$ cat config.mk
export PLATFORM = asap7
export DESIGN_NAME = fetch_queue_flat
export DESIGN_NICKNAME = d
export VERILOG_FILES = /design/src/rtl/simplerisc_pkg.sv /design/src/rtl/fetch_queue_if.sv /design/src/rtl/fetch_fifo.sv /design/src/rtl/fetch_queue.sv /design/src/flat_wrapper.sv
export SDC_FILE = /design/constraint.sdc
export NUM_CORES = 1
export LEC_CHECK = 0
export ABC_AREA = 1
export BUFFER_PORTS_ARGS = -buffer_cell BUFx2_ASAP7_75t_R
export CAP_MARGIN = 25
export CORE_MARGIN = 1
export CORE_UTILIZATION = 35
export CORNER = BC
export CTS_CLUSTER_DIAMETER = 5
export DETAILED_ROUTE_END_ITERATION = 12
export PLACE_DENSITY = 0.62
export SYNTH_ARGS = -nofsm -noshare
export SYNTH_HDL_FRONTEND = slang
export SYNTH_HIERARCHICAL = 1
export SYNTH_MINIMUM_KEEP_SIZE = 0
export SYNTH_SLANG_ARGS = --single-unit
$ cat constraint.sdc
# times in ps, capacitances in fF
create_clock -name clk -period 350 [get_ports clk]
set_input_delay 70 -clock clk [delete_from_list [all_inputs] [get_ports clk]]
set_output_delay 70 -clock clk [all_outputs]
set_load 3 [all_outputs]
$ cat src/rtl/simplerisc_pkg.sv
// Definitions shared across the SimpleRISC core: datapath width, opcode
// encodings and the canonical NOP word emitted by an empty fetch front end.
package simplerisc_pkg;

  localparam int unsigned XLEN = 32;

  localparam logic [4:0] OP_ADD  = 5'b00000;
  localparam logic [4:0] OP_SUB  = 5'b00001;
  localparam logic [4:0] OP_MUL  = 5'b00010;
  localparam logic [4:0] OP_DIV  = 5'b00011;
  localparam logic [4:0] OP_MOD  = 5'b00100;
  localparam logic [4:0] OP_CMP  = 5'b00101;
  localparam logic [4:0] OP_AND  = 5'b00110;
  localparam logic [4:0] OP_OR   = 5'b00111;
  localparam logic [4:0] OP_NOT  = 5'b01000;
  localparam logic [4:0] OP_MOV  = 5'b01001;
  localparam logic [4:0] OP_LSL  = 5'b01010;
  localparam logic [4:0] OP_LSR  = 5'b01011;
  localparam logic [4:0] OP_ASR  = 5'b01100;
  localparam logic [4:0] OP_NOP  = 5'b01101;
  localparam logic [4:0] OP_LD   = 5'b01110;
  localparam logic [4:0] OP_ST   = 5'b01111;
  localparam logic [4:0] OP_BEQ  = 5'b10000;
  localparam logic [4:0] OP_BGT  = 5'b10001;
  localparam logic [4:0] OP_B    = 5'b10010;
  localparam logic [4:0] OP_CALL = 5'b10011;
  localparam logic [4:0] OP_RET  = 5'b10100;

  localparam logic [31:0] NOP_INST = {OP_NOP, 27'b0};

  function automatic logic [4:0] opcode_of(input logic [31:0] word);
    return word[31:27];
  endfunction

endpackage

$ cat src/rtl/fetch_queue_if.sv
// Instruction-memory read port between the fetch front end (master) and the
// synchronous instruction memory (slave).
interface fetch_queue_if #(
  parameter int unsigned XLEN   = 32,
  parameter int unsigned ADDR_W = 7
);
  logic              IMclka;
  logic              IMena;
  logic [ADDR_W-1:0] IMaddra;
  logic [XLEN-1:0]   IMdouta;

  modport master (output IMclka, output IMena, output IMaddra, input IMdouta);
  modport slave  (input IMclka, input IMena, input IMaddra, output IMdouta);
endinterface

$ cat src/rtl/fetch_fifo.sv
// Prefetch buffer: DEPTH-entry synchronous FIFO with wrap-around pointers and
// a single-cycle flush that empties it regardless of push/pop.
module fetch_fifo #(
  parameter int unsigned WIDTH = 64,
  parameter int unsigned DEPTH = 4,
  localparam int unsigned CW   = $clog2(DEPTH) + 1,
  localparam int unsigned PW   = $clog2(DEPTH)
) (
  input  logic             clk,
  input  logic             rst,
  input  logic             push,
  input  logic             pop,
  input  logic             flush,
  input  logic [WIDTH-1:0] din,
  output logic [WIDTH-1:0] dout,
  output logic [CW-1:0]    count,
  output logic             empty
);

  localparam logic [CW-1:0] FULL = CW'(DEPTH);

  logic [WIDTH-1:0] mem [DEPTH];
  logic [PW-1:0]    wr_ptr;
  logic [PW-1:0]    rd_ptr;
  logic             push_ok;
  logic             pop_ok;

  assign empty   = (count == '0);
  assign push_ok = push & ~flush;
  assign pop_ok  = pop & ~flush & ~empty;
  assign dout    = mem[rd_ptr];

  always_ff @(posedge clk or posedge rst) begin
    if (rst) begin
      wr_ptr <= '0;
      rd_ptr <= '0;
      count  <= '0;
    end else if (flush) begin
      wr_ptr <= '0;
      rd_ptr <= '0;
      count  <= '0;
    end else begin
      if (push_ok) wr_ptr <= wr_ptr + PW'(1);
      if (pop_ok)  rd_ptr <= rd_ptr + PW'(1);
      count <= count + CW'(push_ok) - CW'(pop_ok);
    end
  end

  // Storage carries no reset; entries are only observed once count covers them.
  always_ff @(posedge clk) begin
    if (push_ok) mem[wr_ptr] <= din;
  end

  a_no_overflow: assert property (@(posedge clk) disable iff (rst)
    !(push_ok && !pop_ok && count == FULL));

endmodule

$ cat src/rtl/fetch_queue.sv
// Instruction-fetch front end: issues one IM read per cycle while buffer space
// exists, tags reads with their PC and buffers returned words for the IF/OF stage.
module fetch_queue
  import simplerisc_pkg::*;
#(
  parameter int unsigned XLEN       = simplerisc_pkg::XLEN,
  parameter int unsigned ADDR_W     = 7,
  parameter int unsigned DEPTH      = 4,
  parameter int unsigned IM_LATENCY = 1,
  parameter logic [XLEN-1:0] RESET_PC = '0,
  localparam int unsigned CW        = $clog2(DEPTH) + 1
) (
  input  logic             clk,
  input  logic             rst,
  fetch_queue_if.master    im,
  input  logic             stall,
  input  logic             isBranchTaken,
  input  logic [XLEN-1:0]  branchPC,
  output logic [XLEN-1:0]  inst,
  output logic [XLEN-1:0]  pc,
  output logic             inst_valid,
  output logic [CW-1:0]    occupancy
);

  logic [XLEN-1:0]       fetch_pc;
  logic [IM_LATENCY-1:0] line_valid;
  logic [XLEN-1:0]       line_pc [IM_LATENCY];
  logic [CW:0]           inflight;
  logic [CW:0]           demand;
  logic                  issue;
  logic                  pop;
  logic                  push;
  logic [CW-1:0]         count;
  logic                  empty;
  logic [2*XLEN-1:0]     head;

  assign pop = ~empty & ~stall & ~isBranchTaken;

  always_comb begin
    inflight = '0;
    for (int unsigned i = 0; i < IM_LATENCY; i++)
      inflight = inflight + (CW+1)'(line_valid[i]);
  end

  // Reserve a FIFO slot for every outstanding read so returning data always fits.
  assign demand = {1'b0, count} + inflight - (CW+1)'(pop);
  assign issue  = ~rst & ~isBranchTaken & (demand < (CW+1)'(DEPTH));

  assign im.IMclka  = clk;
  assign im.IMena   = issue;
  assign im.IMaddra = fetch_pc[ADDR_W+1:2];

  always_ff @(posedge clk or posedge rst) begin
    if (rst) begin
      fetch_pc   <= RESET_PC;
      line_valid <= '0;
      for (int unsigned i = 0; i < IM_LATENCY; i++) line_pc[i] <= '0;
    end else if (isBranchTaken) begin
      fetch_pc   <= branchPC;
      line_valid <= '0;
    end else begin
      if (issue) fetch_pc <= fetch_pc + XLEN'(4);
      line_valid[0] <= issue;
      line_pc[0]    <= fetch_pc;
      for (int unsigned i = 1; i < IM_LATENCY; i++) begin
        line_valid[i] <= line_valid[i-1];
        line_pc[i]    <= line_pc[i-1];
      end
    end
  end

  assign push = line_valid[IM_LATENCY-1] & ~isBranchTaken;

  fetch_fifo #(
    .WIDTH (2*XLEN),
    .DEPTH (DEPTH)
  ) u_fifo (
    .clk   (clk),
    .rst   (rst),
    .push  (push),
    .pop   (pop),
    .flush (isBranchTaken),
    .din   ({im.IMdouta, line_pc[IM_LATENCY-1]}),
    .dout  (head),
    .count (count),
    .empty (empty)
  );

  assign inst_valid = ~empty;
  assign inst       = empty ? XLEN'(NOP_INST) : head[2*XLEN-1:XLEN];
  assign pc         = empty ? '0 : head[XLEN-1:0];
  assign occupancy  = count;

endmodule

$ cat src/flat_wrapper.sv
// flat-port wrapper written by rule: the top's interface ports become plain ports
module fetch_queue_flat import simplerisc_pkg::*;
#(
  parameter int unsigned XLEN       = simplerisc_pkg::XLEN,
  parameter int unsigned ADDR_W     = 7,
  parameter int unsigned DEPTH      = 4,
  parameter int unsigned IM_LATENCY = 1,
  parameter logic [XLEN-1:0] RESET_PC = '0,
  localparam int unsigned CW        = $clog2(DEPTH) + 1
)
  (clk, rst, stall, isBranchTaken, branchPC, inst, pc, inst_valid, occupancy, im_IMclka, im_IMena, im_IMaddra, im_IMdouta);
  fetch_queue_if #(.XLEN(XLEN), .ADDR_W(ADDR_W)) im_i ();
  input  logic clk;
  input  logic rst;
  input  logic stall;
  input  logic isBranchTaken;
  input  logic [XLEN-1:0] branchPC;
  output logic [XLEN-1:0] inst;
  output logic [XLEN-1:0] pc;
  output logic inst_valid;
  output logic [CW-1:0] occupancy;
  output wire logic [$bits(im_i.IMclka)-1:0] im_IMclka;
  output wire logic [$bits(im_i.IMena)-1:0] im_IMena;
  output wire logic [$bits(im_i.IMaddra)-1:0] im_IMaddra;
  input wire logic [$bits(im_i.IMdouta)-1:0] im_IMdouta;
  assign im_IMclka = im_i.IMclka;
  assign im_IMena = im_i.IMena;
  assign im_IMaddra = im_i.IMaddra;
  assign im_i.IMdouta = im_IMdouta;
  fetch_queue #(.XLEN(XLEN), .ADDR_W(ADDR_W), .DEPTH(DEPTH), .IM_LATENCY(IM_LATENCY), .RESET_PC(RESET_PC)) u_core (.clk(clk), .rst(rst), .im(im_i), .stall(stall), .isBranchTaken(isBranchTaken), .branchPC(branchPC), .inst(inst), .pc(pc), .inst_valid(inst_valid), .occupancy(occupancy));
endmodule
======== Yosys cells after proc, flatten, opt, wreduce, memory -nomap -nowiden ========
Memory sizes are Yosys's and may differ from the RTL's.
Index checks and enable logic that the tools add are counted.
cells by class
  $add $sub $neg .......................... 7
  $lt $le $gt $ge ......................... 1
  muxes and demuxes ....................... 12
  bitwise operators ....................... 12
  reduce and logical (&&, ||, !) cells .... 4
operators with widths
  kind                                                                           number
  32-bit 2-to-1 mux                                                              4
  32-bit by 3-bit adder with 32-bit output (second input constant)               1
  1-bit AND                                                                      8
  2-bit 2-to-1 mux                                                               4
  2-bit nonzero test                                                             3
  2-bit by 1-bit adder with 2-bit output (second input constant)                 2
  3-bit by 1-bit adder with 4-bit output                                         1
  4-bit by 3-bit less-than comparator with 1-bit output (second input constant)  1
  1-bit NOT                                                                      4
  4-bit by 1-bit subtractor with 4-bit output                                    1
  3-bit by 1-bit adder with 3-bit output                                         1
  3-bit zero test                                                                1
  1-bit 2-to-1 mux                                                               3
  3-bit 2-to-1 mux                                                               1
  3-bit by 1-bit subtractor with 3-bit output                                    1
word-level totals
  register bits after elaboration ......... 72
  RAM bits ................................ 256
  input bits .............................. 68
  output and inout port bits .............. 77
  logic and storage cells ................. 43
  memories kept ........................... 1
memory list
  memory             words  bits a word  read ports  clocked after Yosys merged registers in  write ports  line              RTL
  u_core.u_fifo.mem  4      64           1           0                                        1            fetch_fifo.sv:22  logic [WIDTH-1:0] mem [DEPTH];

======== Longest topological paths before layout ========
Gate-level depths: netlist (run 1).
  word-level depth ........................ 9
  mapped depth ............................ 13
  depth with buffers taken out ............ 13

======== By module ========
Netlist (run 1), hierarchy kept.
by module, submodules not included
  module       times used  cells an instance  area each (um2)  sequential area each (um2)
  fetch_fifo   1           1243               168.209          77.303
  fetch_queue  1           569                69.270           24.640

==> impl_metrics.tcl, run 1 <==
set metrics [dict create \
    fin_cells 2266 \
    ys_ff_latch 328 \
    netSwitchingFraction 0.2708 \
    crit_path_top_delay_cell "DFFASRHQNx1" \
    clk_pin_slew_ps 10 \
    power.share.clock 0.477 \
    drt_iter0_drc 259 \
    hold_class "in2reg" \
    fmax_ghz 2.882 \
    cp_top_family "flip-flops" \
    critPathKind "reg2out" \
    diodes 0 \
    clock_latency_ps 75 \
    start_util 0.3527 \
    rows 96 \
    p_leak_nw 175.2 \
    multi_input_area_um2 119.1 \
    via_count 15660 \
    die_x_um 28.05 \
    cts_tree "built" \
    die_h_um 28.05 \
    maxSlewHeadroom 0.1237 \
    synth_top_area_share 0.3143 \
    avgSynthCellArea_um2 0.1311 \
    grt_start_max_net_pins 131 \
    vdd_drop_max_mv 7.071 \
    synthDistinctLibCells 31 \
    viasPerCell 6.913 \
    drtPass1Iterations 3 \
    dpl_worst_slack_ps 52.85 \
    fin_ws_ps 3.051 \
    nNetsFinal 2051 \
    grt_pass1_vias 14750 \
    dpl.cell_count 2155 \
    drt-total-wl_um 5178 \
    path_max_fanout 33 \
    fin_area_um2 275.9 \
    report.final.slew_viol_count 0 \
    worst_setup_path_end_kind "primary output" \
    synth_common_cells "NAND2x1, AO21x1, OA21x2, DFFHQNx1, NOR2x1" \
    synth_warnings 34 \
    p_per_area_nw_per_um2 18920 \
    ios 145 \
    ctsHtreeMaxLevel 2 \
    yosysTopAreaCell "DFFHQNx1" \
    pwr-share-comb 0.178 \
    cp-start-kind "flop" \
    fin_crit_sh 0.9913 \
    finClkSkew_ps 7.995 \
    regArea_um2 101.9 \
    grt_overflow_total 0 \
    synth_area_um2 237.5 \
    die_area_um2 786.7 \
    ant_nets 0 \
    worst_ep_arrival_time_ps 277 \
    placed_area_um2 248.6 \
    outcome "finished clean" \
    layout_min_cycle_time_ps 346.9 \
    path_cells "BUFx24 > AO21x1 > AO21x1 > NAND2x1 > AND2x2 > BUFx2" \
    drc 0 \
    p_int_mw 3.806 \
    max-cap-violations 0 \
    drive_above_1_share 0.3299 \
    ys.flop_type "DFFHQNx1" \
    setup_violations 0 \
    synth_seq_area_share 0.4293 \
    crit_buf_inv 2 \
    seq_power_share 0.345 \
    design.core.area_um2 673.2 \
    cpPeakStageDelay_ps 60 \
    grt_pass1_wl_um 7829 \
    synth_cells 1812 \
    track_usage 0.07636 \
    synthArstFlopShare 0.2195 \
    port-buffer-count 144 \
    area_growth_pct 16.18 \
    fillCellCount 3244 \
    cts_root_buf "BUFx8" \
    crit_top_cell "AO21x1" \
    cts-buffers-inserted 52 \
    power.switching_mw 1.414 \
    whs_ps 7.596 \
    drt-wirelength-per-cell_um 2.285 \
    fin_setup_tns_ps 0 \
    yosysMostFrequentCell "NAND2x1" \
    hpwlAfterDp_um 3151 \
    hold_viol_final 0 \
    gp_congestion 0.5364 \
    cp_data_required_time_ps 280 \
    ys_top_cells_by_area "DFFHQNx1, NAND2x1, DFFASRHQNx1, OA21x2, AO21x1" \
    clk_path_buf_depth 3 \
    worstMarginPinSlew_ps 280.4 \
]
[power by group through the flow]
stage / sequential, mW / clock (mW) / combinational, mW
2_1_floorplan: 1.81 / 0.00906 / 0.829
3_3_place_gp: 1.83 / 0.00906 / 0.924
3_5_place_dp: 1.83 / 0.00906 / 0.929
4_1_cts: 1.80 / 2.52 / 0.932
5_1_grt: 1.81 / 2.58 / 0.976
6_report: 1.80 / 2.49 / 0.930
[cell families (layout without fill, tap and decap cells)]
logic type	after synthesis	in the layout	share of synthesized area
AOI/OAI and AO/OA	640	640	0.2612
DFF	328	328	0.4293
and+or+nand+nor	611	611	0.2313
buffers and inverters	219	362	0.06956
adders and majority gates	1	1	0.0008595
other	2	72	0.0003684
xor gates and xnor gates	11	11	0.007429
[worst reg2reg max path, delay by kind of cell (launching register included)]
kind,cells,stage delay (ps)
flops,1,44
buf+inv,4,114
compound gates,3,49
simple gates,2,41
[path summary, 6_finish.rpt]
path	startpoint	to	slack, ps	depth (start not counted)
setup reg to reg	u_core/u_fifo/count[1]	u_core/fetch_pc[24]	80	9
hold reg to reg	u_core/line_pc[17]	u_core/line_pc[17]	39	1
max in group asynchronous	rst	u_core/fetch_pc[2]	252	3
hold / removal	branchPC[10]	u_core/fetch_pc[10]	8	3
min in group asynchronous	rst	u_core/u_fifo/count[2]	10	2
setup / recovery	u_core/u_fifo/rd_ptr[0]	pc[30]	3	6
[metal layers]
layer  wire length [µm]  share of wire  vias to the layer above  global-route usage
M6                    0              0                        0                   0
M4                  336          0.065                      137             0.01955
M1                    -              -                     6187                   -
M5                  188          0.036                        0             0.02119
M3                 2475           0.48                      629              0.1514
M2                 2178           0.42                     8711              0.1807
M7                    0              0                        -                   0
[layout by cell type, fill, tap and decap left out, types with 2 or more instances in the layout]
master,netlist,layout
INVx5,0,4
CKINVDCx6p67,0,2
BUFx12f,5,2
INVx2,3,3
INVx4,1,4
CKINVDCx5p33,0,6
BUFx16f,0,49
OAI21x1,42,42
BUFx24,0,6
DFFASRHQNx1,72,72
OA21x2,266,266
XOR2x2,10,10
INVx3,0,11
INVx1,79,75
AOI21x1,30,30
NOR3x1,3,3
INVx6,0,7
TIEHIx1,2,72
BUFx2,84,147
DFFHQNx1,256,256
OR4x2,0,2
BUFx6f,19,13
BUFx8,0,6
AO21x1,301,301
NAND2x1,394,394
BUFx3,23,18
NOR2x1,97,96
NAND2x2,2,2
OR2x2,5,5
NAND3x1,12,12
AND2x2,91,90
NOR2x2,2,3
BUFx12,0,5
[layout make-up]
class | instances | share of cell area
Clock buffer | 67 | 0.07012
Tie cell | 72 | 0.01141
Timing Repair Buffer | 180 | 0.05813
Inverter | 83 | 0.01400
Multi-Input combinational cell | 1263 | 0.4316
Tap cell | 241 | 0.02547
Clock inverter | 31 | 0.01955
Sequential cell | 328 | 0.3695
Timing Repair inverter | 1 | 0.0002642
[repair_timing]
| item | CTS | global route |
|---|---|---|
| hold buffers | 0 | 0 |
| pin swaps | 1 | 4 |
| setup endpoints to repair | 66 | 59 |
| gates cloned | 1 | 3 |
| setup buffers | 3 | 7 |
| resized for setup | 14 | 10 |
[registers in the layout, indices dropped and copies added, names as in the netlist]
signal                cells
u_core/u_fifo/mem       256
u_core/fetch_pc          32
u_core/line_pc           32
u_core/u_fifo/count       3
u_core/u_fifo/rd_ptr      2
u_core/u_fifo/wr_ptr      2
u_core/line_valid         1
[through the flow]
stage	utilization	total power [mW]
after global placement	0.3693	2.764
after floorplan	-	2.652
after global routing	0.4098	5.363
final	0.4098	5.220
after CTS	0.4071	5.249
after detailed placement	0.3693	2.771
No activity file was read; power rests on OpenSTA's default activity.
==> run 2, diff against run 1 <==
--- a/config.mk
+++ b/config.mk
@@ -13,7 +13,7 @@
 export CORNER = BC
 export CTS_CLUSTER_DIAMETER = 5
 export DETAILED_ROUTE_END_ITERATION = 12
-export PLACE_DENSITY = 0.62
+export PLACE_DENSITY_LB_ADDON = 0.3
 export SYNTH_ARGS = -nofsm -noshare
 export SYNTH_HDL_FRONTEND = slang
 export SYNTH_HIERARCHICAL = 1
==> impl_metrics.tcl, run 2 (synthesis results as in run 1) <==
set metrics [dict create \
    drt_iter0_drc 191 \
    regToRegSetupSlack_ps 68 \
    p_leak_nw 177.7 \
    layout_min_cycle_time_ps 344.4 \
    drt-wirelength-per-cell_um 2.290 \
    reg2reg_depth 10 \
    worst_ep_arrival_time_ps 274 \
    timing.rr.end "u_core/fetch_pc[24]" \
    multi_input_area_um2 119.0 \
    drive_above_1_share 0.3319 \
    worst_setup_path_end_kind "primary output" \
    clk_pin_slew_ps 8 \
    outcome "finished clean" \
    ctsHtreeMaxLevel 2 \
    crit_top_cell "AO21x1" \
    largest_reg_flops 256 \
    clock_latency_ps 80 \
    crit_start "u_core/u_fifo/rd_ptr[0]" \
    p_per_area_nw_per_um2 19830 \
    diodes 0 \
    clk_path_buf_depth 3 \
    cts-hold-fix-buffers 0 \
    mostFrequentLayoutCell "NAND2x1" \
    ios 145 \
    hpwlAfterDp_um 3271 \
    viasPerCell 6.848 \
    dpl.cell_count 2160 \
    hold_class "in2reg" \
    endpoint "pc[8]" \
    fin_ws_ps 5.588 \
    fillCellCount 3244 \
    cp_data_required_time_ps 280 \
    cpPeakStageDelay_ps 41 \
    use_m2 0.1803 \
    grt_pass1_wl_um 7945 \
    fmax_ghz 2.904 \
    regMostFlops "u_core/u_fifo/mem" \
    layout_common_cells "NAND2x1, AO21x1, OA21x2" \
    fin_crit_sh 0.9840 \
    placed_area_um2 249.2 \
    die_x_um 28.05 \
    cts-buffers-inserted 55 \
    grt_pass1_vias 14590 \
    grtUsagem3 0.1596 \
    regArea_um2 101.9 \
    whs_ps 5.707 \
    grtUsagem4 0.01960 \
    worstMarginPinSlew_ps 223.4 \
    finClkSkew_ps 10.41 \
    nNetsFinal 2055 \
    drt-total-wl_um 5202 \
    setup_violations 0 \
    start_util 0.3527 \
    grt_overflow_total 0 \
    path_max_fanout 65 \
    drc 0 \
    cts_tree "built" \
    path_cells "BUFx3 > BUFx24 > AO21x1 > AO21x1 > NAND2x1 > AND2x2 > BUFx2" \
    maxSlewHeadroom 0.3019 \
    wl_m2_um 2161 \
    dpl_worst_slack_ps 65.01 \
    via_count 15560 \
    ant_nets 0 \
    utilization 0.4137 \
    critPathKind "reg2out" \
    report.final.slew_viol_count 0 \
    design.core.area_um2 673.2 \
    crit_path_top_delay_cell "DFFASRHQNx1" \
    vdd_drop_max_mv 7.907 \
    gp_congestion 0.5427 \
    die_area_um2 786.7 \
    fin_area_um2 278.5 \
    port-buffer-count 144 \
    top_usage_layer "M2" \
    rows 96 \
    track_usage 0.07788 \
    max-cap-violations 0 \
    rr_startpoint "u_core/u_fifo/count[0]" \
    die_h_um 28.05 \
    wl_m4_um 332 \
    cts_root_buf "BUFx8" \
    fin_setup_tns_ps 0 \
    drtPass1Iterations 4 \
    area_growth_pct 17.28 \
    fin_cells 2272 \
    rsz0062_at_grt "no" \
    grt_start_max_net_pins 131 \
    dr_wl_m3_um 2544 \
    hold_viol_final 0 \
    cp-start-kind "flop" \
    top_regs "u_core/u_fifo/mem (256), u_core/fetch_pc (32), u_core/line_pc (32)" \
    power_mw 5.523 \
]
run 2: what timing repair did:
| item | in CTS | in global routing |
|---|---|---|
| resized for setup | 12 | 10 |
| pin swaps | 0 | 12 |
| setup endpoints to repair | 64 | 58 |
| cloned | 1 | 1 |
| setup buffers | 3 | 5 |
run 2: area by class of cell:
class / instances / area share
clock buffer: 76 / 0.08052
clock inverter: 27 / 0.01832
inverter: 83 / 0.01387
multi-input combinational: 1263 / 0.4273
sequential: 328 / 0.3660
tap: 241 / 0.02523
tie: 72 / 0.01131
timing repair buffer: 181 / 0.05717
timing repair inverter: 1 / 0.0002094
run 2: metal layers:
layer	share of wire	vias to the layer above
M7	0	-
M6	0	0
M5	0.032	0
M4	0.064	153
M3	0.49	598
M2	0.42	8612
M1	-	6196
run 2: worst max-delay path, delay by kind of cell (launching register included):
kind	cells	cell delay [ps]
compound gates	2	45
buf+inv	3	58
flops	1	41
simple gates	2	26
run 2: worst min-delay path by stage:
stage / start / to / slack, ps / depth (start not counted)
after floorplan: u_core/line_pc[17] / u_core/line_pc[17] / 37 / 1
after global placement: u_core/line_pc[17] / u_core/line_pc[17] / 39 / 1
after detailed placement: u_core/line_pc[17] / u_core/line_pc[17] / 39 / 1
after CTS: branchPC[4] / u_core/fetch_pc[4] / 1 / 3
after global routing: branchPC[0] / u_core/fetch_pc[0] / 1 / 2
final: branchPC[0] / u_core/fetch_pc[0] / 6 / 2
run 2: where the power goes:
part	switching (mW)	internal (mW)
sequential	0.149	1.65
clock	0.885	1.90
combinational	0.419	0.512
total	1.45	4.07
==> run 3, diff against run 2 <==
--- a/config.mk
+++ b/config.mk
@@ -11,9 +11,12 @@
 export CORE_MARGIN = 1
 export CORE_UTILIZATION = 35
 export CORNER = BC
+export CTS_BUF_LIST = BUFx4_ASAP7_75t_R BUFx8_ASAP7_75t_R BUFx16f_ASAP7_75t_R
 export CTS_CLUSTER_DIAMETER = 5
 export DETAILED_ROUTE_END_ITERATION = 12
 export PLACE_DENSITY_LB_ADDON = 0.3
+export REMOVE_ABC_BUFFERS = 1
+export SLEW_MARGIN = 20
 export SYNTH_ARGS = -nofsm -noshare
 export SYNTH_HDL_FRONTEND = slang
 export SYNTH_HIERARCHICAL = 1
==> impl_metrics.tcl, run 3 (synthesis results as in run 1) <==
set metrics [dict create \
    fin_ws_ps -6.014 \
    rows 96 \
    via_count 16150 \
    reg2reg_depth 9 \
    port-buffer-count 144 \
    crit_path_top_delay_cell "DFFASRHQNx1" \
    setup_violations 15 \
    report.final.slew_viol_count 0 \
    diodes 0 \
    drt-total-wl_um 5537 \
    die_area_um2 786.7 \
    fin_cells 2339 \
    path_max_fanout 31 \
    dpl.cell_count 2158 \
    timing.rr.end "u_core/fetch_pc[26]" \
    die_x_um 28.05 \
    clk_pin_slew_ps 10 \
    fillCellCount 3320 \
    vdd_drop_max_mv 6.389 \
    design.core.area_um2 673.2 \
    utilization 0.4240 \
    clock_latency_ps 93 \
    grt_start_max_net_pins 66 \
    grt_pass1_wl_um 8268 \
    gp_congestion 0.5572 \
    ios 145 \
    die_h_um 28.05 \
    finClkSkew_ps 10.85 \
    max-cap-violations 0 \
    grt_overflow_total 0 \
    worst_ep_arrival_time_ps 286 \
    fmax_ghz 2.809 \
    hpwlAfterDp_um 3266 \
    track_usage 0.08133 \
    multi_input_area_um2 120.5 \
    layout_min_cycle_time_ps 356.0 \
    drtPass1Iterations 3 \
    hold_depth 4 \
    rr_startpoint "u_core/u_fifo/count[1]" \
    layout_common_cells "NAND2x1, AO21x1, OA21x2" \
    largest_reg_flops 256 \
    drt_iter0_drc 220 \
    cts_tree "built" \
    regMostFlops "u_core/u_fifo/mem" \
    fin_setup_tns_ps -65.68 \
    start_util 0.3527 \
    cpPeakStageDelay_ps 45 \
    regToRegSetupSlack_ps 76 \
    cp-start-kind "flop" \
    worst_setup_path_end_kind "primary output" \
    drive_above_1_share 0.3532 \
    drt-wirelength-per-cell_um 2.367 \
    cp_data_required_time_ps 280 \
    maxSlewHeadroom 0.5894 \
    hold_class "in2reg" \
    p_leak_nw 188.5 \
    dpl_worst_slack_ps 51.16 \
    ant_nets 0 \
    path_cells "NAND2x1 > NOR2x2 > INVx3 > BUFx3 > BUFx8 > AND2x2 > BUFx2" \
    grt_pass1_vias 15100 \
    viasPerCell 6.905 \
    fin_crit_sh 1.017 \
    cp_top_family "buffers and inverters" \
    failed_checks "setup timing" \
    hold_viol_final 0 \
    p_per_area_nw_per_um2 18440 \
    critPathKind "reg2out" \
    top_regs "u_core/u_fifo/mem (256), u_core/fetch_pc (32), u_core/line_pc (32)" \
    outcome "complete, but fails checks" \
    crit_buf_inv 4 \
    mostFrequentLayoutCell "NAND2x1" \
    nNetsFinal 2123 \
    drc 0 \
    rsz0062_at_grt "yes" \
    hold_end "u_core/fetch_pc[8]" \
    hp-start "branchPC[8]" \
    worstMarginPinSlew_ps 131.4 \
    area_growth_pct 20.20 \
    regArea_um2 101.9 \
]
[run 3: layout make-up]
class	count	area share
tap	241	0.02462
tie	72	0.01103
inverter	83	0.01354
clock buffer	76	0.07151
clock inverter	27	0.01354
sequential	328	0.3571
timing repair buffer	247	0.08596
timing repair inverter	2	0.0004086
multi-input combinational	1263	0.4223
[run 3: stage by stage]
stage          total power [mW]  hold WS (ps)  cell area, µm²
2_1_floorplan             2.644         37.41           227.7
3_3_place_gp              2.763         38.92           249.3
5_1_grt                   5.399        0.6423           285.4
6_report                  5.264         1.267           285.4
3_5_place_dp              2.769         39.08           249.3
4_1_cts                   5.255       0.02733           280.5
[run 3: metal layers]
| metal | GRT usage | part of all wire | vias up | wire (µm) |
|---|---|---|---|---|
| M6 | 0 | 0 | 0 | 0 |
| M4 | 0.02159 | 0.070 | 134 | 389 |
| M7 | 0 | 0 | - | 0 |
| M5 | 0.01645 | 0.021 | 0 | 116 |
| M1 | - | - | 6331 | - |
| M3 | 0.1564 | 0.47 | 694 | 2589 |
| M2 | 0.2032 | 0.44 | 8992 | 2442 |
[run 3: how the worst max path moves through the flow]
stage                             from                  end  cells after the start
2_1_floorplan  u_core/u_fifo/rd_ptr[0]             inst[31]                      5
3_3_place_gp             isBranchTaken  u_core/fetch_pc[19]                      8
3_5_place_dp             isBranchTaken  u_core/fetch_pc[25]                      8
4_1_cts        u_core/u_fifo/rd_ptr[0]               pc[14]                      7
5_1_grt         u_core/u_fifo/count[2]                pc[1]                      7
6_report        u_core/u_fifo/count[1]                pc[1]                      7
[run 3: where the power goes]
group	leakage (nW)	switching [mW]	internal (mW)
combinational	124	0.435	0.539
clock	22.0	0.808	1.68
sequential	42.2	0.149	1.66
[run 3: worst register-to-register path, stage by stage (launching register included)]
cell and delay [ps]:
DFFASRHQNx1 45, BUFx3 20, INVx1 27, NOR3x1 27, NAND3x1 16, AOI21x1 12
BUFx3 24, INVx2 43, AOI21x1 30, OAI21x1 8
[run 3: timing repair]
| item | 4_1_cts | 5_1_grt |
|---|---|---|
| setup buffers | 10 | 10 |
| hold endpoints to repair | 145 | 2 |
| endpoints found under the setup margin | 66 | 65 |
| hold buffers | 44 | 2 |
| cloned | 7 | 5 |
| resized for setup | 44 | 67 |
| pin swaps | 6 | 57 |
